**config.mk**
```make
export PLATFORM = asap7
export DESIGN_NAME = cpu_player
export DESIGN_NICKNAME = d
export VERILOG_FILES = /design/src/rtl/cpu_player.sv
export SDC_FILE = /design/constraint.sdc
export NUM_CORES = 1
export LEC_CHECK = 0
export BUFFER_PORTS_ARGS = -buffer_cell BUFx2_ASAP7_75t_R
export CAP_MARGIN = 20
export CORE_MARGIN = 1.5
export CORE_UTILIZATION = 25
export CORNER = TC
export CTS_CLUSTER_SIZE = 24
export DETAILED_ROUTE_END_ITERATION = 8
export PLACE_DENSITY = 0.52
export SLEW_MARGIN = 20
export SYNTH_ARGS = -nofsm -noshare
export SYNTH_HDL_FRONTEND = slang
export SYNTH_SLANG_ARGS = --single-unit
```
**constraint.sdc**
```tcl
# times in ps, capacitances in fF
create_clock -name Clock -period 290 [get_ports Clock]
set_input_delay 29 -clock Clock [delete_from_list [all_inputs] [get_ports Clock]]
set_output_delay 29 -clock Clock [all_outputs]
set_load 2 [all_outputs]
```
**src/rtl/cpu_player.sv**
```systemverilog
// Computer opponent: LFSR-driven key presses with fixed hold and cooldown.
// Define CPU_PRESS_CNT_EN to build the saturating press_count register.
module cpu_player #(
  parameter int HOLD_CYCLES = 2,
  parameter int COOLDOWN    = 4,
  parameter int CNT_W       = 8
) (
  input  logic             Clock,
  input  logic             Reset,
  input  logic             enable,
  input  logic [8:0]       difficulty,
  output logic             press,
  output logic [9:0]       rand_q,
  output logic [CNT_W-1:0] press_count
);

  localparam int MAXC =
    (HOLD_CYCLES > COOLDOWN) ? HOLD_CYCLES : COOLDOWN;
  localparam int CW = (MAXC > 1) ? $clog2(MAXC) : 1;
  localparam logic [CW-1:0] HOLD_LD = CW'(HOLD_CYCLES - 1);
  localparam logic [CW-1:0] COOL_LD = CW'(COOLDOWN - 1);

  typedef enum logic [1:0] {
    IDLE,
    PRESS,
    GAP
  } state_t;

  state_t        state;
  state_t        state_n;
  logic [CW-1:0] cnt;
  logic [CW-1:0] cnt_n;
  logic [9:0]    q;
  logic          hit;
  logic          start;

  assign hit    = ({1'b0, difficulty} > q);
  assign rand_q = q;

  always_comb begin
    state_n = state;
    cnt_n   = cnt;
    start   = 1'b0;
    if (!enable) begin
      state_n = IDLE;
      cnt_n   = '0;
    end else begin
      case (state)
        IDLE: begin
          if (hit) begin
            state_n = PRESS;
            cnt_n   = HOLD_LD;
            start   = 1'b1;
          end
        end
        PRESS: begin
          if (cnt == '0) begin
            state_n = GAP;
            cnt_n   = COOL_LD;
          end else begin
            cnt_n = cnt - 1'b1;
          end
        end
        GAP: begin
          if (cnt == '0) begin
            state_n = IDLE;
          end else begin
            cnt_n = cnt - 1'b1;
          end
        end
        default: begin
          state_n = IDLE;
          cnt_n   = '0;
        end
      endcase
    end
  end

  // XNOR LFSR free-runs so randomness keeps evolving between rounds
  always_ff @(posedge Clock or negedge Reset) begin
    if (!Reset) begin
      q     <= '0;
      state <= IDLE;
      cnt   <= '0;
      press <= 1'b0;
    end else begin
      q     <= {q[8:0], ~(q[9] ^ q[6])};
      state <= state_n;
      cnt   <= cnt_n;
      press <= (state_n == PRESS);
    end
  end

`ifdef CPU_PRESS_CNT_EN
  logic [CNT_W-1:0] pc;

  always_ff @(posedge Clock or negedge Reset) begin
    if (!Reset) begin
      pc <= '0;
    end else if (start && (pc != '1)) begin
      pc <= pc + 1'b1;
    end
  end

  assign press_count = pc;
`else
  assign press_count = '0;
`endif

endmodule

```
**asap7_excerpts/config.mk**
```make
# From asap7/config.mk (excerpt)
# The design's config.mk overrides what is set with ?=.
export DONT_USE_CELLS          = *x1p*_ASAP7* *xp*_ASAP7*
export DONT_USE_CELLS          += SDF* ICG*
export MIN_ROUTING_LAYER       ?= M2
export MIN_CLK_ROUTING_LAYER   ?= M4
export MAX_ROUTING_LAYER       ?= M7
```
**asap7_excerpts/tech.lef**
```lef
# From asap7/lef/asap7_tech_1x_201209.lef (excerpt)
LAYER M1
  TYPE ROUTING ;
  DIRECTION VERTICAL ;
  PITCH 0.036 ;
  WIDTH 0.018 ;
END M1
LAYER M2
  TYPE ROUTING ;
  DIRECTION HORIZONTAL ;
  WIDTH 0.018 ;
  PITCH 0.045 0.036 ;
END M2
LAYER M3
  TYPE ROUTING ;
  DIRECTION VERTICAL ;
  PITCH 0.036 ;
  WIDTH 0.018 ;
END M3
LAYER M4
  TYPE ROUTING ;
  DIRECTION HORIZONTAL ;
  PITCH 0.048 ;
  WIDTH 0.024 ;
END M4
LAYER M5
  TYPE ROUTING ;
  DIRECTION VERTICAL ;
  PITCH 0.048 ;
  WIDTH 0.024 ;
END M5
LAYER M6
  TYPE ROUTING ;
  DIRECTION HORIZONTAL ;
  PITCH 0.064 ;
  WIDTH 0.032 ;
END M6
LAYER M7
  TYPE ROUTING ;
  DIRECTION VERTICAL ;
  PITCH 0.064 ;
  WIDTH 0.032 ;
  TYPE ROUTING ;
  DIRECTION VERTICAL ;
END M7
# From asap7/lef/asap7sc7p5t_28_R_1x_220121a.lef (excerpt)
SITE asap7sc7p5t
  CLASS CORE ;
  SIZE 0.054 BY 0.270 ;
END asap7sc7p5t
```
**asap7_excerpts/setRC.tcl**
```tcl
# From asap7/setRC.tcl (excerpt)
# kohm/um and fF/um, for estimates until the routed wires are extracted.
set_layer_rc -layer M2 -resistance 4.62311E-02 -capacitance 1.84542E-01
set_layer_rc -layer M3 -resistance 3.63251E-02 -capacitance 1.53955E-01
set_layer_rc -layer M4 -resistance 2.03083E-02 -capacitance 1.89434E-01
set_layer_rc -layer M5 -resistance 1.93005E-02 -capacitance 1.71593E-01
set_layer_rc -layer M6 -resistance 1.18619E-02 -capacitance 1.76146E-01
set_layer_rc -layer M7 -resistance 1.25311E-02 -capacitance 1.47030E-01
set_wire_rc -signal -resistance 3.23151E-02 -capacitance 1.73323E-01
set_wire_rc -clock -resistance 5.13971E-02 -capacitance 1.44549E-01
```
**asap7_excerpts/cells.lib**
```liberty
/* An excerpt, not the whole library; the values are those that the flow read. It holds, for a
   selection of cell families, the type with the most total area after synthesis (run 1). Some cells
   of the worst setup path after synthesis (run 1) are included. Delay tables are given for some
   arcs of that path, cut to the rows and columns near its slews and loads. Where several tables fit
   an arc's edges, the slowest sets its delay; tables that set no delay on this path are left out.
   The other tables are samples, cut to their first index points. All files have the units and
   conditions of the first. Everything else is left out. */
/* asap7/lib/NLDM/asap7sc7p5t_AO_RVT_TT_nldm_211120.lib.gz */
library (asap7sc7p5t_AO_RVT_TT_nldm_211120) {
  delay_model : table_lookup;
  capacitive_load_unit (1,ff);
  leakage_power_unit : "1pW";
  time_unit : "1ps";
  voltage_unit : "1V";
  nom_temperature : 25;
  nom_voltage : 0.7;
  operating_conditions (PVT_0P7V_25C) {
    process : 1;
    temperature : 25;
    voltage : 0.7;
  }
  lu_table_template (delay_template_7x7_x1) {
    variable_1 : input_net_transition;
    variable_2 : total_output_net_capacitance;
  }
  cell (AO221x2_ASAP7_75t_R) {
    area : 0.16038;
    pin (Y) {
      direction : output;
      function : "(A1 * A2) + (B1 * B2) + (C)";
      max_capacitance : 92.16;
      timing () {
        related_pin : "B1";
        timing_sense : positive_unate;
        timing_type : combinational;
        when : "(A1 * !A2 * B2 * !C)";
        cell_rise (delay_template_7x7_x1) {
          index_1 ("10, 20, 40");
          index_2 ("1.44, 2.88, 5.76");
          values ( \
            "29.5962, 33.8401, 40.8627", \
            "32.763, 36.996, 44.0102", \
            "39.0174, 43.2455, 50.4293" \
          );
        }
      }
    }
    pin (A1) {
      direction : input;
      capacitance : 0.47135;
    }
    pin (A2) {
      direction : input;
      capacitance : 0.437134;
    }
    pin (B1) {
      direction : input;
      capacitance : 0.517559;
    }
    pin (B2) {
      direction : input;
      capacitance : 0.484716;
    }
    pin (C) {
      direction : input;
      capacitance : 0.481283;
    }
  }
  cell (AOI21x1_ASAP7_75t_R) {
    area : 0.11664;
    leakage_power () {
      value : 126.959;
    }
    pin (Y) {
      direction : output;
      function : "(!A1 * !B) + (!A2 * !B)";
      max_capacitance : 23.04;
    }
    pin (A1) {
      direction : input;
      capacitance : 1.11252;
    }
    pin (A2) {
      direction : input;
      capacitance : 0.963289;
    }
    pin (B) {
      direction : input;
      capacitance : 1.13437;
    }
  }
}
/* asap7/lib/NLDM/asap7sc7p5t_INVBUF_RVT_TT_nldm_220122.lib.gz */
library (asap7sc7p5t_INVBUF_RVT_TT_nldm_211120) {
  power_lut_template (power_template_7x7_x1) {
    variable_1 : input_transition_time;
    variable_2 : total_output_net_capacitance;
  }
  cell (BUFx2_ASAP7_75t_R) {
    area : 0.0729;
    leakage_power () {
      value : 136.426;
    }
    pin (Y) {
      direction : output;
      function : "A";
      max_capacitance : 92.16;
      internal_power () {
        related_pin : "A";
        rise_power (power_template_7x7_x1) {
          index_1 ("5, 10, 20");
          index_2 ("1.44, 2.88");
          values ( \
            "0.173793, 0.182104", \
            "0.170148, 0.177769", \
            "0.162561, 0.167426" \
          );
        }
      }
    }
    pin (A) {
      direction : input;
      capacitance : 0.534279;
    }
  }
  cell (INVx1_ASAP7_75t_R) {
    area : 0.04374;
    leakage_power () {
      value : 51.1588;
    }
    pin (Y) {
      direction : output;
      function : "!A";
      max_capacitance : 46.08;
    }
    pin (A) {
      direction : input;
      capacitance : 0.619928;
    }
  }
}
/* asap7/lib/NLDM/asap7sc7p5t_OA_RVT_TT_nldm_211120.lib.gz */
library (asap7sc7p5t_OA_RVT_TT_nldm_211120) {
  lu_table_template (delay_template_7x7_x1) {
    variable_1 : input_net_transition;
    variable_2 : total_output_net_capacitance;
  }
  cell (OA21x2_ASAP7_75t_R) {
    area : 0.10206;
    pin (Y) {
      direction : output;
      function : "(A1 * B) + (A2 * B)";
      max_capacitance : 92.16;
      timing () {
        related_pin : "A1";
        timing_sense : positive_unate;
        timing_type : combinational;
        cell_rise (delay_template_7x7_x1) {
          index_1 ("10, 20");
          index_2 ("1.44, 2.88");
          values ( \
            "22.5516, 26.2269", \
            "25.8528, 29.4723" \
          );
        }
      }
    }
    pin (A1) {
      direction : input;
      capacitance : 0.554684;
    }
    pin (A2) {
      direction : input;
      capacitance : 0.584891;
    }
    pin (B) {
      direction : input;
      capacitance : 0.572654;
    }
  }
}
/* asap7/lib/NLDM/asap7sc7p5t_SEQ_RVT_TT_nldm_220123.lib */
library (asap7sc7p5t_SEQ_RVT_TT_nldm_220123) {
  power_lut_template (passive_power_template_7x1) {
    variable_1 : input_transition_time;
  }
  cell (DFFASRHQNx1_ASAP7_75t_R) {
    area : 0.37908;
    leakage_power () {
      value : 288.555;
    }
    pin (QN) {
      direction : output;
      function : "IQN";
      max_capacitance : 46.08;
    }
    pin (CLK) {
      direction : input;
      capacitance : 0.462899;
      internal_power () {
        when : "(!D * !RESETN * !SETN * !QN)";
        rise_power (passive_power_template_7x1) {
          index_1 ("5, 10, 20");
          values ( \
            "0.267014, 0.264108, 0.259228" \
          );
        }
      }
    }
    pin (D) {
      direction : input;
      capacitance : 0.561679;
    }
    pin (RESETN) {
      direction : input;
      capacitance : 0.73979;
    }
    pin (SETN) {
      direction : input;
      capacitance : 1.07945;
    }
    ff (IQN,IQNN) {
      clear : "!SETN";
      clocked_on : "CLK";
      next_state : "!D";
      preset : "!RESETN";
    }
  }
}
/* asap7/lib/NLDM/asap7sc7p5t_SIMPLE_RVT_TT_nldm_211120.lib.gz */
library (asap7sc7p5t_SIMPLE_RVT_TT_nldm_211120) {
  lu_table_template (delay_template_7x7_x1) {
    variable_1 : input_net_transition;
    variable_2 : total_output_net_capacitance;
  }
  cell (AND5x2_ASAP7_75t_R) {
    area : 0.2916;
    pin (Y) {
      direction : output;
      function : "(A * B * C * D * E)";
      max_capacitance : 368.64;
      timing () {
        related_pin : "D";
        timing_sense : positive_unate;
        timing_type : combinational;
        cell_rise (delay_template_7x7_x1) {
          index_1 ("20, 40");
          index_2 ("5.76, 11.52, 23.04");
          values ( \
            "52.8136, 65.9323, 89.7015", \
            "56.3704, 69.4962, 93.258" \
          );
        }
      }
    }
    pin (A) {
      direction : input;
      capacitance : 0.997415;
    }
    pin (B) {
      direction : input;
      capacitance : 0.948971;
    }
    pin (C) {
      direction : input;
      capacitance : 0.977818;
    }
    pin (D) {
      direction : input;
      capacitance : 0.947618;
    }
    pin (E) {
      direction : input;
      capacitance : 0.934934;
    }
  }
  cell (XNOR2x2_ASAP7_75t_R) {
    area : 0.16038;
    leakage_power () {
      value : 236.537;
    }
    pin (Y) {
      direction : output;
      function : "(A * B) + (!A * !B)";
      max_capacitance : 92.16;
    }
    pin (A) {
      direction : input;
      capacitance : 0.972655;
    }
    pin (B) {
      direction : input;
      capacitance : 0.940348;
    }
  }
  cell (XOR2x1_ASAP7_75t_R) {
    area : 0.17496;
    pin (Y) {
      direction : output;
      function : "(A * !B) + (!A * B)";
      max_capacitance : 46.08;
      timing () {
        related_pin : "B";
        timing_sense : positive_unate;
        timing_type : combinational;
        when : "!A";
        cell_rise (delay_template_7x7_x1) {
          index_1 ("20, 40, 80");
          index_2 ("0.72, 1.44");
          values ( \
            "22.2973, 25.231", \
            "26.5112, 29.4448", \
            "32.3217, 35.3203" \
          );
        }
      }
    }
    pin (A) {
      direction : input;
      capacitance : 1.519;
    }
    pin (B) {
      direction : input;
      capacitance : 1.52258;
    }
  }
}
```
; The excerpt's cells in the synthesized netlist (run 1)
[synth_cells_by_type]
columns = lib_cell, count, total_area_um2
row1 = DFFASRHQNx1, 14, 5.307
row2 = BUFx2, 10, 0.729
row3 = INVx1, 15, 0.656
row4 = XNOR2x2, 4, 0.642
row5 = XOR2x1, 3, 0.525
row6 = AOI21x1, 4, 0.467
row7 = AND5x2, 1, 0.292
row8 = OA21x2, 2, 0.204
row9 = AO221x2, 1, 0.160
row10 = other types (20), 34, 3.514
row11 = all cells, 88, 12.495

; Cell delays on the worst setup path before layout (run 1)
; No wires, ideal clock.
[synth_launch]
path_kind = register -> register
launch_clk_at_ps = 0.0
[synth_arcs]
columns = lib_cell, pins, edges, in_slew_ps, output_load_fF, arc_delay_ps
row1 = DFFASRHQNx1, CLK -> QN, rise -> rise, 0.0, 4.12, 69.3
row2 = XOR2x1, B -> Y, rise -> rise, 49.6, 0.95, 28.8
row3 = AND5x2, D -> Y, rise -> rise, 21.0, 1.46, 43.2
row4 = AND3x4, A -> Y, rise -> rise, 17.2, 1.51, 26.9
row5 = AO221x2, B1 -> Y, rise -> rise, 11.5, 2.08, 32.0
row6 = AND4x1, D -> Y, rise -> rise, 18.1, 0.55, 30.8
row7 = OA21x2, A1 -> Y, rise -> rise, 14.0, 0.56, 21.6
[synth_capture]
arrival_ps = 252.6
required_ps = 271.2
slack_ps = 18.6

==> run metrics, run 1 <==
hpwl dp=221 um; Clock Skew=3.045 ps; YS warnings=1; wirelength, routed=257 um; ys async rst share=1.000; synthesized area per cell=0.1420 um^2; Initial Util=0.2637; uppermost routed layer=M5; Final nets=138; crit-path max FO=5; Tot GR Track Use=0.03296; GPL Wtd Cong=0.5150; Mapped Cells=88; cts bufs inserted=3; site row count=25; maximum clock frequency=3523 MHz; die area=101.4 um^2; Final Max Tran Viols=0; DR DRC count=0; WL/cell=1.469 um; critical path class=register to register; Crit path required time=317 ps; M4 wire len=34 um; pin count of the biggest net entering global routing=15; max_slew headroom=0.7826; # H-tree levels=1; Int Pwr=0.06859 mW; first-pass GRT wire length=424 um; GRT Residual Overflow=0; CTS sink count=14; register area share after synthesis=0.4247; P&R area growth vs syn=29.41%; power per cell area=6095 nW/um^2; via/cell ratio=4.960; Post-DRT Antenna Nets=0; Final Hold Fails=0; Die X=10.07 um; Period minus WS final=283.8 ps; Placement Cell Area=15.70 um^2; sequential share of power=0.399; final cell count without fillers=175; placed cells=170; Critical Path Start Type=register; synth cell count leaders=15 x INVx1, 14 x DFFASRHQNx1, 10 x BUFx2; largest area contributor in the netlist=DFFASRHQNx1; M2 Wirelength=82 um; post-CTS setup buffer count=0; Arr. time, crit path=311 ps; hold buffers post-CTS=1; Tot Pwr=0.09855 mW; # setup viols final=0; vias in the first global route=874; worst skew pair latency=43 ps; worst hold slack=0.5801 ps; Worst-path clk slew=26 ps; Logic pwr share=0.185; die height=10.07 um; Synth Flop Type=DFFASRHQNx1; Max Buffers Root-to-Sink=2; Peak VDD IR=0.9949 mV; top-area cell type share of the netlist area=0.4247; setup total negative slack=0 ps; Final Instance Area=16.17 um^2; count leader, synth=INVx1; register bit total from synthesis=14; Detailed Routing Iterations Pass 1=2; M3 routed WL=130 um; total I/O pin count=31; Clk pwr share=0.415; status=completed; mapped cell area=12.50 um^2; switch share=0.3039; diode count=0; switching pwr=0.02995 mW; Pleak=10.58 nW; Clk Tree Root Cell=BUFx2; max-cap violations=0; period utilization=0.9788; CTS tree=built; port buffer count=22; RSZ-0062 raised after global routing=no; routed vias=868; initial DRC count=33; Placeable Area=47.39 um^2; HP Class=primary input to async pin; Setup crit end kind=register; post-CTS sizing=0; synth top area cells=DFFASRHQNx1 42%, BUFx2 5.8%, INVx1 5.3%, XNOR2x2 5.1%, XOR2x1 4.2%; Synth cell types=29; proportion of layout cells with a drive suffix above 1=0.3600; Worst-Margin Slew=69.58 ps
[worst paths after layout]
path,startpoint,to,slack (ps),cells past startpoint
setup / recovery,rand_q[6]$_DFF_PN0_,cnt[0]$_DFFE_PN0P_,6,6
hold / removal,Reset,rand_q[6]$_DFF_PN0_,0.6,2
setup reg to reg,rand_q[6]$_DFF_PN0_,cnt[0]$_DFFE_PN0P_,6,6
hold reg to reg,rand_q[3]$_DFF_PN0_,rand_q[4]$_DFF_PN0_,58,1
max in group asynchronous,Reset,state[0]$_DFF_PN0_,269,2
min in group Clock,enable,cnt[1]$_DFFE_PN0P_,4,2
[worst max-delay path: stages (launching register included)]
cell and delay (ps):
DFFASRHQNx1 80, XOR2x1 31, AND5x2 44, AND3x4 27, AO221x2 32, AND4x1 31, OA21x2 22
[routing by layer]
layer / global-route usage / up-vias
M2: 0.05861 / 457
M4: 0.02297 / 21
M6: 0 / 0
M3: 0.06904 / 60
M5: 0.009591 / 0
M1: - / 330
M7: 0 / -
[flip-flops by register name, indices dropped and copies added, names as in the netlist]
| register | cells |
|---|---|
| cnt | 2 |
| rand_q | 10 |
| state | 2 |
[layout by cell type (no fill, tap or decap), drive strengths merged, types with 2 or more instances in the layout]
cell type	n
INV	15
AND3	3
XNOR2	4
AND2	4
OA21	2
NAND2	2
OR5	2
NOR2	2
AO32	2
NOR3	2
AOI21	4
TIEHI	14
AO21	5
BUF	28
OA211	2
XOR2	3
TIELO	8
DFFASRHQN	14
[cell type report]
cell class / instances / area, um^2
Sequential cell: 14 / 5.307
Multi-Input combinational cell: 46 / 5.628
Fill cell: 247 / 31.22
Clock buffer: 4 / 0.3937
Tap cell: 50 / 1.458
Timing Repair Buffer: 24 / 1.764
Inverter: 15 / 0.6561
Tie cell: 22 / 0.9623
[kinds of logic (layout without fill, tap and decap cells)]
family / after synthesis / count (layout) / share of synthesized area
buf+inv: 26 / 43 / 0.1179
xor+xnor: 7 / 7 / 0.09335
flops: 14 / 14 / 0.4247
simple gates: 20 / 20 / 0.1844
other cells: 2 / 22 / 0.007001
compound gates: 19 / 19 / 0.1727
[through the flow]
step / setup slack (ps) / util
6_report: 6.160 / 0.3412
5_1_grt: 0.7380 / 0.3412
4_1_cts: 5.995 / 0.3412
3_5_place_dp: 11.81 / 0.3314
3_3_place_gp: 15.58 / 0.3314
2_1_floorplan: 18.60 / -
[power groups by stage]
stage,Combinational [mW],Sequential (mW),Clock (mW)
finish,0.0183,0.0394,0.0409
global route,0.0194,0.0395,0.0438
CTS,0.0182,0.0394,0.0419
detailed placement,0.0179,0.0405,0
global placement,0.0176,0.0405,0
floorplan,0.0145,0.0397,0
Power figures use the tool's default switching activity.
==> inputs of run 2 (changes only) <==
--- a/config.mk
+++ b/config.mk
@@ -5,6 +5,7 @@
 export SDC_FILE = /design/constraint.sdc
 export NUM_CORES = 1
 export LEC_CHECK = 0
+export ABC_AREA = 1
 export BUFFER_PORTS_ARGS = -buffer_cell BUFx2_ASAP7_75t_R
 export CAP_MARGIN = 20
 export CORE_MARGIN = 1.5
@@ -12,7 +13,7 @@
 export CORNER = TC
 export CTS_CLUSTER_SIZE = 24
 export DETAILED_ROUTE_END_ITERATION = 8
-export PLACE_DENSITY = 0.52
+export PLACE_DENSITY = 0.51
 export SLEW_MARGIN = 20
 export SYNTH_ARGS = -nofsm -noshare
 export SYNTH_HDL_FRONTEND = slang
==> run 2 against run 1 <==
Effect of this change: sequential share of layout area down 6.2 points; via count grew 17%; largest cell class unchanged; area after synthesis rose by 29%; wire length up 7.0%.
==> run metrics, run 2 <==
die height=11.02 um (+9.4%); Post-DRT Antenna Nets=0 (unchanged); routed vias=1013 (+17%); Max Buffers Root-to-Sink=2 (unchanged); CTS tree=built; crit-path cells=XNOR2x1 > NOR2x2 > NAND2x2 > INVx2 > NAND2x2 > OAI21x1 > AOI21x1 > NOR2x1 > NOR2x2; P&R area growth vs syn=24.14%; sequential share of power=0.389 (-0.010); first-pass GRT wire length=444 um (+4.7%); Synth cell types=23 (-21%); Pleak=12.96 nW (+22%); max_slew headroom=0.8032 (+0.02067); filler cell count=333 (+35%); DR DRC count=0 (unchanged); setup total negative slack=0 ps (unchanged); site row count=29 (+16%); CTS sink count=14 (unchanged); count leader, synth=INVx1; Critical path origin=rand_q[5]$_DFF_PN0_; initial DRC count=14 (-58%); delay-heaviest family, CP=simple AND/OR/NAND/NOR gates; ys async rst share=1.000 (unchanged); RSZ-0062 raised after global routing=no; Peak VDD IR=1.249 mV (+26%); Final Max Tran Viols=0 (unchanged); r2r setup slk=32 ps (+26 ps); switching pwr=0.05223 mW (+74%); die area=121.4 um^2 (+20%); most common cell after layout, fill and taps aside=BUFx2; register bit total from synthesis=14 (unchanged); GRT Residual Overflow=0 (unchanged); Initial Util=0.2568 (-0.006935); register area share after synthesis=0.3303 (-0.09443); proportion of layout cells with a drive suffix above 1=0.3665 (+0.006460); crit-path max FO=5 (unchanged); diode count=0 (unchanged); Worst-Margin Slew=62.96 ps (-6.614 ps); max-cap violations=0 (unchanged); critical path's slowest cell=DFFASRHQNx1; post-CTS sizing=0 (unchanged); GPL Wtd Cong=0.5097 (-1.0%); via/cell ratio=4.626 (-6.7%); critical path class=register to register; Placeable Area=62.58 um^2 (+32%); Critical Path Start Type=register; Synth Flop Type=DFFASRHQNx1; Logic pwr share=0.388 (+0.203); crit path to=cnt[0]$_DFFE_PN0P_; synth cell count leaders=22 x INVx1, 14 x DFFASRHQNx1, 11 x NAND2x1; wirelength, routed=275 um (+7.0%); Clk pwr share=0.223 (-0.192); Largest stage delay, worst path=83 ps (+3 ps); mapped cell area=16.07 um^2 (+29%); Crit path required time=317 ps (about the same); Clock Skew=3.399 ps (+0.3538 ps); Clk Tree Root Cell=BUFx2; worst hold slack=1.772 ps (+1.192 ps); worst skew pair latency=42 ps (about the same); cts bufs inserted=3 (unchanged); max FFs per register=10 (unchanged); Final nets=175 (+27%); Int Pwr=0.07698 mW (+12%); Setup crit end kind=register; maximum clock frequency=3883 MHz (+10%); switch share=0.4042 (+0.1003); synthesized area per cell=0.1306 um^2 (-8.0%); top-area cell type share of the netlist area=0.3303 (-0.09443); hpwl dp=240.2 um (+8.7%); HP Class=primary input to async pin; Worst-path clk slew=26 ps (about the same); Die X=11.02 um (+9.4%); Arr. time, crit path=284 ps (-26 ps); Final Hold Fails=0 (unchanged); # H-tree levels=1 (unchanged); CP bufs+invs=1 (+1); largest area contributor in the netlist=DFFASRHQNx1; status=completed; end of the worst register-to-register path=cnt[0]$_DFFE_PN0P_; power per cell area=6479 nW/um^2 (+6.3%); port buffer count=22 (unchanged); vias in the first global route=956 (+9.4%); WP depth=9 (+3); R2R Path Start=rand_q[5]$_DFF_PN0_; total I/O pin count=31 (unchanged); Period minus WS final=257.6 ps (-26.28 ps); YS warnings=1 (unchanged); # setup viols final=0 (unchanged); Worst R2R Path Depth=9 (+3); period utilization=0.8881 (-0.09061); synth top area cells=DFFASRHQNx1 33%, INVx1 6.0%, NAND2x1 6.0%, XNOR2x2 6.0%, AOI21x1 5.8%; Detailed Routing Iterations Pass 1=2 (unchanged); most frequent cells in the layout=26 x BUFx2, 22 x INVx1, 14 x DFFASRHQNx1, 14 x TIEHIx1, 11 x NAND2x1; Tot GR Track Use=0.02852 (-0.004441); WL/cell=1.256 um (-14%); Mapped Cells=123 (+40%); pin count of the biggest net entering global routing=15 (unchanged)
==> run 2: cell types whose count changed in the layout (fill, tap and decap cells not counted), sizes merged, moves of 3 or more <==
cell	before	now
NAND3	0	3
XNOR2	4	7
AOI21	4	8
INV	15	25
AO21	5	1
NAND2	2	16
OA21	2	5
OAI21	0	6
NOR2	2	15
==> run 2: routing by layer <==
layer,GRT usage,wire [um]
M3,0.04960,119
M5,0.01113,16
M7,0,0
M6,0,0
M4,0.01796,24
M2,0.06195,115
==> run 2: metrics by stage <==
stage / power, mW / std cells / area (um^2) / worst slack (ps) / util
final: 0.1292 / 219 / 19.95 / 32.44 / 0.3187
after CTS: 0.1309 / 219 / 19.95 / 31.20 / 0.3187
after floorplan: 0.09436 / 143 / 16.94 / 42.04 / -
after detailed placement: 0.1015 / 215 / 19.65 / 32.24 / 0.3141
after global placement: 0.1017 / 215 / 19.65 / 35.06 / 0.3141
after global routing: 0.1357 / 219 / 19.95 / 23.00 / 0.3187
==> run 2: how the worst min path moves through the flow <==
stage                           to  slack [ps]
6_report       rand_q[8]$_DFF_PN0_           2
5_1_grt        rand_q[8]$_DFF_PN0_           2
4_1_cts        rand_q[8]$_DFF_PN0_           2
3_5_place_dp   rand_q[6]$_DFF_PN0_          39
3_3_place_gp   rand_q[6]$_DFF_PN0_          38
2_1_floorplan   cnt[0]$_DFFE_PN0P_           8
==> run 2: power groups by stage <==
stage	Combinational (mW)	Sequential (mW)	Clock [mW]
CTS	0.0504	0.0503	0.0303
floorplan	0.0435	0.0509	0
finish	0.0501	0.0502	0.0289
global placement	0.0502	0.0514	0
detailed placement	0.0501	0.0514	0
global route	0.0533	0.0506	0.0319
==> run 2: repair_timing <==
item,CTS,global route
hold endpoints to repair,14,0
setup buffers,0,0
hold buffers,1,0
==> run 2: worst register-to-register path, stage delays in order (launching register included) <==
cell and delay (ps):
DFFASRHQNx1 83, XNOR2x1 33, NOR2x2 22, NAND2x2 20, INVx2 11, NAND2x2 12, OAI21x1 12, AOI21x1 18
NOR2x1 19, NOR2x2 11
==> run 2: logic make-up after synthesis <==
group           synth area share
other cells             0.005445
compound gates            0.1461
buf+inv                   0.1071
xor+xnor                  0.1107
flops                     0.3303
simple gates              0.3004
==> run 2: layout make-up <==
cell class	instances	area, um^2	area share
multi-input cells	74	8.952	0.4488
flip-flops and latches	14	5.307	0.2661
well taps	58	1.691	0.08480
repair buffers	23	1.677	0.08406
inverters	25	1.137	0.05702
tie cells	22	0.9623	0.04825
clock buffers	3	0.2187	0.01096
==> inputs of run 3 (changes only) <==
==> constraint.sdc (replaced) <==
# times in ps, capacitances in fF
create_clock -name Clock -period 290 [get_ports Clock]
set_input_delay 14.5 -clock Clock [delete_from_list [all_inputs] [get_ports Clock]]
set_output_delay 14.5 -clock Clock [all_outputs]
set_load 2 [all_outputs]
==> run 3 against run 2 <==
Effect of this change: die area unchanged; sequential cell count unchanged; setup slack improved by 0.060 ps; clock skew decreased by 0.076 ps.
==> run metrics, run 3 (synthesized netlist as in run 2, its figures left out) <==
maximum clock frequency=3883 MHz (about the same); proportion of layout cells with a drive suffix above 1=0.3742 (+0.007774); Clk Tree Root Cell=BUFx2; Pleak=13.09 nW (+1.1%); # setup viols final=0 (unchanged); HP Class=primary input to async pin; initial DRC count=10 (-4); critical path's slowest cell=DFFASRHQNx1; Largest stage delay, worst path=83 ps (about the same); worst skew pair latency=42 ps (about the same); Peak VDD IR=1.249 mV (about the same); first-pass GRT wire length=450 um (+1.4%); DR DRC count=0 (unchanged); Die X=11.02 um (unchanged); GRT Residual Overflow=0 (unchanged); Worst-Margin Slew=63.51 ps (+0.5443 ps); CTS sink count=14 (unchanged); max-cap violations=0 (unchanged); Arr. time, crit path=284 ps (about the same); CP bufs+invs=1 (unchanged); Tot Pwr=0.1297 mW (+0.39%); port buffer count=22 (unchanged); placed cells=215 (unchanged); via/cell ratio=4.633 (+0.17%); max_slew headroom=0.8015 (-0.001701); pin count of the biggest net entering global routing=15 (unchanged); Post-DRT Antenna Nets=0 (unchanged); die area=121.4 um^2 (unchanged); routed vias=1024 (+1.1%); crit-path cells=XNOR2x1 > NOR2x2 > NAND2x2 > INVx2 > NAND2x2 > OAI21x1 > AOI21x1 > NOR2x1 > NOR2x2; final cell count without fillers=221 (+0.91%); site row count=29 (unchanged); crit-path max FO=5 (unchanged); delay-heaviest family, CP=simple AND/OR/NAND/NOR gates; setup total negative slack=0 ps (unchanged); diode count=0 (unchanged); max FFs per register=10 (unchanged); Period minus WS final=257.5 ps (-0.06000 ps); most common cell after layout, fill and taps aside=BUFx2; filler cell count=336 (+0.90%); power per cell area=6457 nW/um^2 (-0.34%); fin util=0.3211 (+0.002329); most frequent cells in the layout=28 x BUFx2, 22 x INVx1, 14 x DFFASRHQNx1, 14 x TIEHIx1, 11 x NAND2x1; P&R area growth vs syn=25.05%; Max Buffers Root-to-Sink=2 (unchanged); Final Hold Fails=0 (unchanged); Tot GR Track Use=0.02880 (+0.0002869); WL/cell=1.258 um (+0.18%); CTS tree=built; Clock Skew=3.323 ps (-0.07589 ps); setup ws final=32.50 ps (+0.06000 ps); total I/O pin count=31 (unchanged); status=completed; Worst-path clk slew=26 ps (about the same); Final nets=177 (+1.1%); Final Max Tran Viols=0 (unchanged); Placeable Area=62.58 um^2 (unchanged); Critical Path Start Type=register; vias in the first global route=971 (+1.6%); GPL Wtd Cong=0.5097 (unchanged); critical path class=register to register; wirelength, routed=278 um (+1.1%); die height=11.02 um (unchanged); Detailed Routing Iterations Pass 1=2 (unchanged); Setup WS pre-CTS=32.24 ps (unchanged); cts bufs inserted=3 (unchanged); Crit path required time=317 ps (about the same); Initial Util=0.2568 (unchanged); # H-tree levels=1 (unchanged); Setup crit end kind=register; RSZ-0062 raised after global routing=no; period utilization=0.8879 (about the same); hpwl dp=240.2 um (unchanged)
run 3: path summary, 6_finish.rpt:
check,from,end,slack [ps],cells past startpoint
hold reg to reg,rand_q[8]$_DFF_PN0_,rand_q[9]$_DFF_PN0_,59,1
min in group Clock,enable,state[0]$_DFF_PN0_,8,4
setup / recovery,rand_q[5]$_DFF_PN0_,cnt[0]$_DFFE_PN0P_,32,9
hold / removal,Reset,rand_q[8]$_DFF_PN0_,4,3
setup reg to reg,rand_q[5]$_DFF_PN0_,cnt[0]$_DFFE_PN0P_,32,9
max in group asynchronous,Reset,rand_q[5]$_DFF_PN0_,266,3
run 3: final cells by class:
class                      instances  area, um^2  share of cell area
clock buffer                       3      0.2187             0.01089
inverter                          25       1.137             0.05660
multi-input combinational         74       8.952              0.4456
sequential                        14       5.307              0.2642
tap                               58       1.691             0.08418
tie                               22      0.9623             0.04790
timing repair buffer              25       1.823             0.09071
run 3: through the flow:
stage	cell area, um^2	hold slack [ps]
final	20.09	3.991
after global routing	20.09	4.956
after CTS	20.09	3.118
after detailed placement	19.65	24.20
after global placement	19.65	23.97
after floorplan	16.94	-6.663
run 3: per-layer routing:
| metal | part of all wire | routed length (um) | global-route usage |
|---|---|---|---|
| M7 | 0 | 0 | 0 |
| M6 | 0 | 0 | 0 |
| M5 | 0.061 | 17 | 0.01147 |
| M4 | 0.090 | 25 | 0.01796 |
| M3 | 0.44 | 123 | 0.05161 |
| M2 | 0.40 | 112 | 0.06078 |
run 3: what timing repair did:
item	CTS	global route
hold buffers	3	0
resized for setup	0	0
setup buffers	0	0
hold endpoints to repair	15	0
run 3: worst reg2reg max path: stages, from the launching register on:
cell and delay, ps:
DFFASRHQNx1 83, XNOR2x1 33, NOR2x2 22, NAND2x2 20
INVx2 11, NAND2x2 12, OAI21x1 12, AOI21x1 18
NOR2x1 19, NOR2x2 11
run 3: power by group:
part | switching, mW | total, mW | internal [mW] | leakage, nW
Combinational | 0.0291 | 0.0506 | 0.0215 | 10.6
Sequential | 0.00513 | 0.0502 | 0.0451 | 2.30
Clock | 0.0182 | 0.0289 | 0.0108 | 0.205
